### src/rtl/uart_pkg.sv
// rtl/uart_pkg.sv - shared types and constants for the UART blocks
//
// Purpose: frame-sequencer state encoding and default baud divisor used by
// uart_tx (and a future uart_rx).
// Ports: none (package).

package uart_pkg;

  // Frame sequencer states, in transmission order.
  typedef enum logic [2:0] {
    IDLE   = 3'd0,
    START  = 3'd1,
    DATA   = 3'd2,
    PARITY = 3'd3,
    STOP   = 3'd4
  } uart_tx_state_t;

  // 100 MHz system clock divided down to 115200 baud.
  localparam int CLKS_PER_BIT_115200 = 868;

  // Number of serial bit times in one frame.
  function automatic int frame_bits(input int data_width, input int parity_en,
                                    input int stop_bits);
    return 1 + data_width + ((parity_en != 0) ? 1 : 0) + stop_bits;
  endfunction

endpackage

### src/rtl/uart_baud_gen.sv
// rtl/uart_baud_gen.sv - bit-period divider producing one tick per serial bit
//
// Purpose: counts system clocks 0..CLKS_PER_BIT-1 while enabled and flags the
// last clock of every bit period. Held at zero while disabled so the first bit
// after enabling is a full period long.
// Ports:
//   clk      in  system clock
//   rst      in  synchronous active-high reset
//   en       in  count enable (high while a frame is in progress)
//   bit_tick out high on the last clock of each bit period

module uart_baud_gen #(
  parameter int CLKS_PER_BIT = 868
) (
  input  logic clk,
  input  logic rst,
  input  logic en,
  output logic bit_tick
);

  localparam int CW = (CLKS_PER_BIT > 1) ? $clog2(CLKS_PER_BIT) : 1;
  localparam logic [CW-1:0] LAST = CW'(CLKS_PER_BIT - 1);

  logic [CW-1:0] cnt_q;
  logic [CW-1:0] cnt_d;

  assign bit_tick = en & (cnt_q == LAST);

  always_comb begin
    cnt_d = cnt_q;
    if (!en) begin
      cnt_d = '0;
    end else if (cnt_q == LAST) begin
      cnt_d = '0;
    end else begin
      cnt_d = cnt_q + 1'b1;
    end
  end

  always_ff @(posedge clk) begin
    if (rst) begin
      cnt_q <= '0;
    end else begin
      cnt_q <= cnt_d;
    end
  end

endmodule

### src/rtl/uart_tx.sv
// rtl/uart_tx.sv - asynchronous serial transmitter with valid/ready word input
//
// Purpose: accepts one word per valid/ready handshake and sends it as
// start bit, LSB-first data, optional parity and 1 or 2 stop bits.
// Ports:
//   clk      in  system clock
//   rst      in  synchronous active-high reset (truncates a frame in flight)
//   data_i   in  word to send, sampled only on a handshake
//   valid_i  in  upstream word valid
//   ready_o  out high when a word can be accepted (IDLE and not in reset)
//   tx_o     out serial line, idles high
//   busy_o   out high while a frame is in progress

module uart_tx
  import uart_pkg::*;
#(
  parameter int DATA_WIDTH   = 8,
  parameter int CLKS_PER_BIT = CLKS_PER_BIT_115200,
  parameter int PARITY_EN    = 0,
  parameter int PARITY_ODD   = 0,
  parameter int STOP_BITS    = 1
) (
  input  logic                  clk,
  input  logic                  rst,
  input  logic [DATA_WIDTH-1:0] data_i,
  input  logic                  valid_i,
  output logic                  ready_o,
  output logic                  tx_o,
  output logic                  busy_o
);

  localparam int BW = $clog2(DATA_WIDTH + 1);
  localparam logic [BW-1:0] LAST_DATA = BW'(DATA_WIDTH - 1);
  localparam logic          LAST_STOP = (STOP_BITS == 2);

  uart_tx_state_t        state_q;
  logic                  tx_q;
  logic                  busy_q;
  logic [BW-1:0]         bit_idx_q;
  logic                  stop_idx_q;
  logic [DATA_WIDTH-1:0] shift_q;
  logic [DATA_WIDTH-1:0] shift_nxt;
  logic                  parity_q;

  logic handshake;
  logic baud_en;
  logic bit_tick;

  // ready_o must drop in the reset cycle itself so a word offered alongside
  // rst is never taken.
  assign ready_o   = (state_q == IDLE) & ~rst;
  assign handshake = valid_i & ready_o;
  assign baud_en   = (state_q != IDLE);
  assign shift_nxt = shift_q >> 1;

  assign tx_o   = tx_q;
  assign busy_o = busy_q;

  uart_baud_gen #(
    .CLKS_PER_BIT(CLKS_PER_BIT)
  ) u_baud (
    .clk     (clk),
    .rst     (rst),
    .en      (baud_en),
    .bit_tick(bit_tick)
  );

  // Word and parity capture. Deliberately not reset: the contents only matter
  // once a handshake has reloaded them.
  always_ff @(posedge clk) begin
    if (handshake) begin
      shift_q  <= data_i;
      parity_q <= (PARITY_ODD != 0) ? ~^data_i : ^data_i;
    end else if ((state_q == DATA) && bit_tick) begin
      shift_q <= shift_nxt;
    end
  end

  // Frame sequencer. tx_q is loaded with the value of the next bit on the
  // same edge that enters that bit, so the line is a clean register output.
  always_ff @(posedge clk) begin
    if (rst) begin
      state_q    <= IDLE;
      tx_q       <= 1'b1;
      busy_q     <= 1'b0;
      bit_idx_q  <= '0;
      stop_idx_q <= 1'b0;
    end else begin
      case (state_q)
        IDLE: begin
          if (handshake) begin
            state_q    <= START;
            tx_q       <= 1'b0;
            busy_q     <= 1'b1;
            bit_idx_q  <= '0;
            stop_idx_q <= 1'b0;
          end
        end

        START: begin
          if (bit_tick) begin
            state_q <= DATA;
            tx_q    <= shift_q[0];
          end
        end

        DATA: begin
          if (bit_tick) begin
            // Counts up to DATA_WIDTH and stays there for the rest of the frame.
            bit_idx_q <= bit_idx_q + 1'b1;
            if (bit_idx_q == LAST_DATA) begin
              if (PARITY_EN != 0) begin
                state_q <= PARITY;
                tx_q    <= parity_q;
              end else begin
                state_q <= STOP;
                tx_q    <= 1'b1;
              end
            end else begin
              tx_q <= shift_nxt[0];
            end
          end
        end

        PARITY: begin
          if (bit_tick) begin
            state_q <= STOP;
            tx_q    <= 1'b1;
          end
        end

        STOP: begin
          if (bit_tick) begin
            if (stop_idx_q == LAST_STOP) begin
              state_q <= IDLE;
              busy_q  <= 1'b0;
            end else begin
              stop_idx_q <= 1'b1;
            end
          end
        end

        default: begin
          state_q <= IDLE;
          tx_q    <= 1'b1;
          busy_q  <= 1'b0;
        end
      endcase
    end
  end

endmodule
### config.mk
export PLATFORM = asap7
export DESIGN_NAME = uart_tx
export DESIGN_NICKNAME = d
export VERILOG_FILES = /design/src/rtl/uart_pkg.sv /design/src/rtl/uart_baud_gen.sv /design/src/rtl/uart_tx.sv
export SDC_FILE = /design/constraint.sdc
export NUM_CORES = 1
export LEC_CHECK = 0
export BUFFER_PORTS_ARGS = -buffer_cell BUFx2_ASAP7_75t_R
export CAP_MARGIN = 15
export CORE_AREA = 3 3 8.6 11.5
export CORNER = WC
export DETAILED_ROUTE_END_ITERATION = 10
export DIE_AREA = 0 0 11.6 14.5
export PLACE_DENSITY = 0.66
export SLEW_MARGIN = 5
export SYNTH_ARGS = -nofsm -noshare
export SYNTH_HDL_FRONTEND = slang
export SYNTH_SLANG_ARGS = --single-unit
### constraint.sdc
# times in ps, capacitances in fF
create_clock -name clk -period 520 [get_ports clk]
set_clock_uncertainty 10 [all_clocks]
set_input_delay 104 -clock clk [delete_from_list [all_inputs] [get_ports clk]]
set_output_delay 104 -clock clk [all_outputs]
set_load 1 [all_outputs]
==> impl_metrics.ini, run 1 <==
[yosys]
yosys.area.top_type = DFFHQNx1
syn_inst = 151
ys_seq_area_share_pct = 39.50
synth_area_leaders = DFFHQNx1, NAND2x1, AOI21x1, OA211x2, AND3x1
synth_seq_cells = 27
avgSynthCellArea_sq_um = 0.1320
yosysWarnings = 1
synth_area_sq_um = 19.93
synth_cell_type_count = 27
netlist.area_leader.share_pct = 39.50
synth_nets = 162

[cts]
cts_setup_buffers = 0
clk_pin_slew_ps = 70
clk_path_buf_depth = 2
cts_tree = done
cts_root_buf = BUFx2
post_cts_resized = 0
cts_buffers = 3
hold_buffers = 0
insertion_delay_ps = 76
htreeDepth = 1
cts.sinks = 27

[placement]
place_congestion = 0.4723
place_hpwl_um = 286.9
place_area_sq_um = 22.05
port_buffers = 13

[sta]
finalCriticalPeriod_ps = 463.7
tns_ps = 0
timing.final.max_slew_violations = 0
period_share_pct = 89.16
relSlewSlack_pct = 57.34
setup_violations = 0
finalHoldViolations = 0
worstMarginPinSlew_ps = 136.5
max_freq_mhz = 2157
rsz0062_at_grt = false

[setup_path]
critPathMaxFanout = 10
crit_end = bit_idx_q[2]
regToRegEndpoint = bit_idx_q[2]
required_ps = 566
regToRegStartpoint = state_q[0]
startpoint = state_q[0]
critPathLaunchType = flip-flop
arrival_ps = 510
reg2reg_depth = 5
path_class = reg2reg
end_kind = flip-flop
ff2ff_setup_slack_ps = 56

[final_layout]
finalNetCount = 174
final_cell_mix = DFFHQNx1, NAND2x1, BUFx2
antenna_cells = 0
final_design_area_no_fill_sq_um = 22.34
n_fill_cell = 242
drive_gt1_share_pct = 28.40
area_growth_pct = 12.07
layout_commonest_cell = DFFHQNx1

[pwr]
peakVddDrop_uv = 2814
leakage_nw = 245.2
p_per_area_nw_per_um2 = 5211

[detailed_routing]
dr.pass1.iters = 4
routedWlPerCell_um = 1.631
initialDrtViolationCount = 39
wl_m3_um = 182
wl_m2_um = 142
final_antenna_net_count = 0
avgViaCountPerCell = 6.140
dr.max_layer_used = M5
vias = 1363
drc_errors = 0
wl_m4_um = 21
routed_wl_um = 362

[floorplan]
die_area_sq_um = 168.2
start_util_pct = 44.24
fp.dieH_um = 14.50
die_w_um = 11.60
core-area_sq_um = 45.05
io_pins = 14
rows = 30

[outcome]
status = complete, no violations

[global_routing]
track_usage_pct = 2.606
grt_pass1_vias = 1271
grt_remaining_overflow = 0
grt_max_degree = 15
grt_pass1_wl_um = 585

[worst_hold_path]
hp-class = in2reg

[run]
maxCapViolCount = 0
## stage by stage
stage	total power, mW	util [%]	setup WS, ps	std cells	hold slack, ps
after floorplan	0.09480	-	95.16	151	64.17
after global placement	0.09812	48.93	75.77	218	66.21
after detailed placement	0.09845	48.93	69.68	218	67.12
after CTS	0.1170	49.58	58.63	222	38.56
after global routing	0.1203	49.58	45.05	222	33.62
final	0.1164	49.58	56.35	222	39.51
## cells in the mapped netlist
cell / count
BUFx2: 1
AOI21x1: 8
NAND2x1: 20
OR3x1: 7
INVx2: 1
BUFx3: 5
OR2x2: 3
OR5x1: 2
NAND3x1: 1
AND5x1: 2
OA211x2: 8
AO221x2: 1
BUFx6f: 1
INVx1: 11
AND5x2: 1
AND2x2: 6
AND4x1: 3
AO21x1: 9
DFFHQNx1: 27
XOR2x2: 2
OAI21x1: 4
OA31x2: 2
OA21x2: 4
AND3x1: 10
OR4x1: 5
AO22x1: 1
NOR2x1: 6
## cell type report
| class | count | area (sq um) | share of cell area, % |
|---|---|---|---|
| flip-flops and latches | 27 | 7.873 | 35.25 |
| well taps | 60 | 1.750 | 7.833 |
| multi-input cells | 105 | 10.86 | 48.63 |
| clock buffers | 4 | 0.2916 | 1.305 |
| inverters | 12 | 0.5395 | 2.415 |
| repair buffers | 14 | 1.021 | 4.569 |
## worst min path at each step
stage	from	endpoint	slack (ps)	cells past startpoint
after detailed placement	shift_q[4]	shift_q[4]	67	1
after global placement	shift_q[2]	shift_q[2]	66	1
after floorplan	shift_q[2]	shift_q[2]	64	1
after global routing	data_i[7]	shift_q[7]	34	2
after CTS	data_i[7]	shift_q[7]	39	2
final	data_i[7]	shift_q[7]	40	2
## critical path, stage by stage (launching register included)
cell and delay [ps]:
DFFHQNx1 146, NAND2x1 40, OR5x1 85, OAI21x1 56, AND5x1 72, AO221x2 33
## metal layers
| layer | up-vias | track usage (%) |
|---|---|---|
| M3 | 61 | 5.341 |
| M1 | 554 | - |
| M7 | - | 0 |
| M4 | 8 | 0.7065 |
| M5 | 0 | 1.030 |
| M6 | 0 | 0 |
| M2 | 740 | 5.503 |
## sequential cells by signal, summed over array words and instances, names as in the netlist
signal,flops
bit_idx_q,4
shift_q,8
busy_o,1
tx_o,1
u_baud.cnt_q,10
state_q,3
## power by group
part	internal [mW]	switching (mW)
Sequential	0.0628	0.00756
Combinational	0.0134	0.0122
Clock	0.00613	0.0141
## cells by family after synthesis
kind of cell           share of synthesized area, %
flip-flops                                    39.50
AO/OA/AOI/OAI                                 21.36
buffers and inverters                         5.999
XOR/XNOR                                      1.609
AND/OR/NAND/NOR                               31.53
(Power assumes the default switching activity.)
==> run 2: changes to the inputs <==
--- a/config.mk
+++ b/config.mk
@@ -7,11 +7,11 @@
 export LEC_CHECK = 0
 export BUFFER_PORTS_ARGS = -buffer_cell BUFx2_ASAP7_75t_R
 export CAP_MARGIN = 15
-export CORE_AREA = 3 3 8.6 11.5
+export CORE_AREA = 3 3 9.8 13.3
 export CORNER = WC
 export DETAILED_ROUTE_END_ITERATION = 10
-export DIE_AREA = 0 0 11.6 14.5
-export PLACE_DENSITY = 0.66
+export DIE_AREA = 0 0 12.8 16.3
+export PLACE_DENSITY = 0.5
 export SLEW_MARGIN = 5
 export SYNTH_ARGS = -nofsm -noshare
 export SYNTH_HDL_FRONTEND = slang
==> run 2 against run 1 <==
Net effect:
- non-clock buffer count is 1 higher
- combinational power is 4% higher
- cell count is 6.8% higher
- sequential share of layout area is 1.3 points lower
- sequential power is 0.7% lower
- utilization is 15 points lower
- maximum frequency is 2.6% higher
- sequential cell count stayed put
- via count is 2.3% lower
- clock power is 74% higher
- cell area is 3.8% higher
==> impl_metrics.ini, run 2 (synthesis results as in run 1) <==
[outcome]
status = complete, no violations

[floorplan]
fp.dieH_um = 16.30
die_area_sq_um = 208.6
die_w_um = 12.80
core-area_sq_um = 67.43
rows = 37
start_util_pct = 29.56
io_pins = 14

[sta]
timing.final.max_slew_violations = 0
finalCriticalPeriod_ps = 451.7
setup_violations = 0
relSlewSlack_pct = 63.09
worstMarginPinSlew_ps = 118.1
finalHoldViolations = 0
tns_ps = 0
period_share_pct = 86.87
rsz0062_at_grt = false
max_freq_mhz = 2214

[final_layout]
final_design_area_no_fill_sq_um = 23.18
regMostFlops = u_baud.cnt_q
final_core_util_pct = 34.38
final_cell_mix = DFFHQNx1, NAND2x1, BUFx2
finalNetCount = 175
antenna_cells = 0
drive_gt1_share_pct = 28.83
layout_commonest_cell = DFFHQNx1
largest_reg_flops = 10
area_growth_pct = 16.31
reg.largest.list = u_baud.cnt_q (10), shift_q (8), bit_idx_q (4)
fin_cells = 237

[placement]
dp.cells = 233
place_congestion = 0.5045
place_area_sq_um = 22.53
place_hpwl_um = 296
port_buffers = 13

[detailed_routing]
final_antenna_net_count = 0
vias = 1332
routed_wl_um = 379
avgViaCountPerCell = 5.620
dr.max_layer_used = M5
initialDrtViolationCount = 43
wl_m3_um = 196
wl_m4_um = 17
wl_m2_um = 151
routedWlPerCell_um = 1.599
dr.pass1.iters = 4
drc_errors = 0

[cts]
cts_buffers = 3
cts_tree = done
insertion_delay_ps = 79
htreeDepth = 1
cts_root_buf = BUFx2
cts_setup_buffers = 0
post_cts_resized = 0
hold_buffers = 0
clk_pin_slew_ps = 77
clk_path_buf_depth = 2
cts.sinks = 27

[pwr]
power_frac_clock_pct = 26.6
p_per_area_nw_per_um2 = 5693
p_int_uw = 96.26
power_uw = 132.0
leakage_nw = 255.1
switchingPower_uw = 35.45
combPwrFrac_pct = 20.3
peakVddDrop_uv = 1860
switching_share_pct = 26.86
pwr-share-seq_pct = 53.0

[setup_path]
worstPathBufferInverterCount = 0
path_cells = NAND2x1 > OR5x1 > OAI21x1 > AND5x1 > AO221x2
critPathLaunchType = flip-flop
end_kind = flip-flop
reg2reg_depth = 5
path_depth = 5
crit_family = simple AND/OR/NAND/NOR gates
required_ps = 570
path_class = reg2reg
arrival_ps = 502
cpPeakStageDelay_ps = 139
slowest_stage = DFFHQNx1
critPathMaxFanout = 10

[global_routing]
grt_remaining_overflow = 0
track_usage_pct = 2.218
grt_pass1_vias = 1275
grt_max_degree = 17
grt_pass1_wl_um = 602

[worst_hold_path]
hp-class = in2reg
hold_depth = 2

[run]
maxCapViolCount = 0
## run 2: worst reg2reg max path, delay by kind of cell (launching register included)
| family | cells | stage delay (ps) |
|---|---|---|
| DFF | 1 | 139 |
| and+or+nand+nor | 3 | 199 |
| AOI/OAI and AO/OA | 2 | 87 |
## run 2: worst paths after layout
kind                                  from            to  slack (ps)
worst max-delay path            state_q[2]  bit_idx_q[2]          68
worst min-delay path             data_i[7]    shift_q[7]          34
worst max register to register  state_q[2]  bit_idx_q[2]          68
worst min register to register  shift_q[4]    shift_q[4]          65
## run 2: power groups by stage
stage	sequential [mW]	combinational, mW	clock, mW
2_1_floorplan	0.0703	0.0245	0
5_1_grt	0.0707	0.0284	0.0372
3_5_place_dp	0.0722	0.0268	0
6_report	0.0700	0.0268	0.0351
3_3_place_gp	0.0722	0.0267	0
4_1_cts	0.0701	0.0271	0.0358
## run 2: final cells by class
cell class / instances / area (sq um)
Multi-Input combinational cell: 105 / 10.86
Clock buffer: 4 / 0.6561
Timing Repair Buffer: 15 / 1.094
Inverter: 12 / 0.5395
Tap cell: 74 / 2.158
Fill cell: 334 / 44.25
Sequential cell: 27 / 7.873
## run 2: metrics by stage
stage	hold WS, ps	worst slack, ps
after floorplan	64.17	95.16
after global placement	66.64	69.21
after detailed placement	67.32	71.97
after CTS	30.74	68.73
after global routing	26.40	50.15
final	33.63	68.25
## run 2: layer usage
metal / up-vias / global-route usage (%)
M7: - / 0
M5: 0 / 0.8063
M1: 556 / -
M4: 12 / 0.6256
M3: 54 / 4.586
M2: 710 / 4.673
M6: 0 / 0
==> run 3: changes to the inputs <==
--- a/config.mk
+++ b/config.mk
@@ -7,10 +7,10 @@
 export LEC_CHECK = 0
 export BUFFER_PORTS_ARGS = -buffer_cell BUFx2_ASAP7_75t_R
 export CAP_MARGIN = 15
-export CORE_AREA = 3 3 9.8 13.3
+export CORE_AREA = 3 3 13.7 9.7
 export CORNER = WC
 export DETAILED_ROUTE_END_ITERATION = 10
-export DIE_AREA = 0 0 12.8 16.3
+export DIE_AREA = 0 0 16.7 12.7
 export PLACE_DENSITY = 0.5
 export SLEW_MARGIN = 5
 export SYNTH_ARGS = -nofsm -noshare
==> run 3 against run 2 <==
Net effect:
- cell count is 12% lower
- setup slack worse by 6.2 ps
- register-to-register slack got worse by 6 ps
- combinational power shrank 4%
- worst hold slack better by 7.8 ps
- sequential share of layout area grew 1.5 points
- via count grew 3.4%
- clock power shrank 17%
- largest power group unchanged
==> impl_metrics.ini, run 3 (synthesis results as in run 1) <==
[outcome]
status = complete, no violations

[cts]
clk_pin_slew_ps = 44
cts_root_buf = BUFx4
clk_path_buf_depth = 2
hold_buffers = 0
cts_tree = done
post_cts_resized = 0
htreeDepth = 1
cts_setup_buffers = 0
insertion_delay_ps = 80
cts.sinks = 27
cts_buffers = 3

[sta]
timing.final.max_slew_violations = 0
period_share_pct = 88.07
finalCriticalPeriod_ps = 458.0
relSlewSlack_pct = 55.56
setup_slack_ps = 62.03
setup_violations = 0
tns_ps = 0
worstMarginPinSlew_ps = 142.2
finalHoldViolations = 0
max_freq_mhz = 2184
rsz0062_at_grt = false

[placement]
place_congestion = 0.5182
port_buffers = 13
place_hpwl_um = 305.5
place_ws_ps = 65.49

[detailed_routing]
wl_m3_um = 169
initialDrtViolationCount = 12
wl_m2_um = 174
routed_wl_um = 390
dr.max_layer_used = M5
routedWlPerCell_um = 1.866
wl_m4_um = 27
avgViaCountPerCell = 6.589
vias = 1377
dr.pass1.iters = 2
drc_errors = 0
final_antenna_net_count = 0

[floorplan]
fp.dieH_um = 12.70
rows = 23
start_util_pct = 30.17
core-area_sq_um = 66.06
io_pins = 14
die_area_sq_um = 212.1
die_w_um = 16.70

[global_routing]
grt_pass1_vias = 1250
grt_remaining_overflow = 0
grt_pass1_wl_um = 623
track_usage_pct = 2.231
grt_max_degree = 16

[pwr]
switchingPower_uw = 34.39
switching_share_pct = 27.44
pwr-share-seq_pct = 56.2
p_int_uw = 90.67
power_frac_clock_pct = 23.2
p_per_area_nw_per_um2 = 5640
combPwrFrac_pct = 20.6
peakVddDrop_uv = 1902
leakage_nw = 252.1

[final_layout]
register_area_sq_um = 7.873
layout_commonest_cell = DFFHQNx1
finalNetCount = 175
n_fill_cell = 304
multiInputGateArea_sq_um = 10.86
regMostFlops = u_baud.cnt_q
largest_reg_flops = 10
area_growth_pct = 11.48
reg.largest.list = u_baud.cnt_q (10), shift_q (8), bit_idx_q (4)
final_cell_mix = DFFHQNx1, NAND2x1, BUFx2
drive_gt1_share_pct = 28.83
antenna_cells = 0

[setup_path]
regToRegEndpoint = bit_idx_q[2]
arrival_ps = 512
critPathLaunchType = flip-flop
ff2ff_setup_slack_ps = 62
path_cells = NAND2x1 > OR5x1 > OAI21x1 > AND5x1 > AO221x2
startpoint = state_q[0]
cpPeakStageDelay_ps = 142
regToRegStartpoint = state_q[0]
required_ps = 574
path_class = reg2reg
reg2reg_depth = 5
end_kind = flip-flop
crit_family = simple AND/OR/NAND/NOR gates
slowest_stage = DFFHQNx1
critPathMaxFanout = 10
worstPathBufferInverterCount = 0

[run]
maxCapViolCount = 0

[worst_hold_path]
min_from = data_i[7]
hp-class = in2reg
hold_depth = 2
hold_end = shift_q[7]
## run 3: metrics by stage
| stage | utilization, % | power [mW] | hold slack [ps] | cell area (sq um) | cells |
|---|---|---|---|---|---|
| floorplan | - | 0.09480 | 64.17 | 19.93 | 151 |
| global placement | 32.86 | 0.09821 | 66.72 | 21.71 | 205 |
| detailed placement | 32.86 | 0.09857 | 67.04 | 21.71 | 205 |
| CTS | 33.64 | 0.1261 | 40.17 | 22.22 | 209 |
| global route | 33.64 | 0.1298 | 36.61 | 22.22 | 209 |
| finish | 33.64 | 0.1253 | 41.46 | 22.22 | 209 |
## run 3: power by group through the flow
stage / Combinational, mW / Sequential [mW] / Clock, mW
floorplan: 0.0245 / 0.0703 / 0
global placement: 0.0256 / 0.0726 / 0
detailed placement: 0.0259 / 0.0726 / 0
CTS: 0.0260 / 0.0704 / 0.0297
global route: 0.0273 / 0.0711 / 0.0313
finish: 0.0258 / 0.0704 / 0.0291
## run 3: layout make-up
type                    instances  share of cell area [%]
multi-input cells             105                   48.88
clock buffers                   4                   2.297
inverters                      12                   2.428
flip-flops and latches         27                   35.43
well taps                      46                   6.037
repair buffers                 15                   4.921
## run 3: worst max-delay path by stage
| stage | endpoint | slack [ps] | cells past startpoint |
|---|---|---|---|
| 2_1_floorplan | u_baud.cnt_q[9] | 95 | 5 |
| 6_report | bit_idx_q[2] | 62 | 5 |
| 3_5_place_dp | bit_idx_q[2] | 65 | 5 |
| 3_3_place_gp | bit_idx_q[2] | 71 | 5 |
| 4_1_cts | bit_idx_q[2] | 65 | 5 |
| 5_1_grt | bit_idx_q[2] | 48 | 5 |
## run 3: per-layer routing
| metal | vias up | global-route usage (%) |
|---|---|---|
| M1 | 556 | - |
| M4 | 11 | 0.8353 |
| M3 | 64 | 3.849 |
| M6 | 0 | 0 |
| M2 | 746 | 5.230 |
| M7 | - | 0 |
| M5 | 0 | 0.9709 |
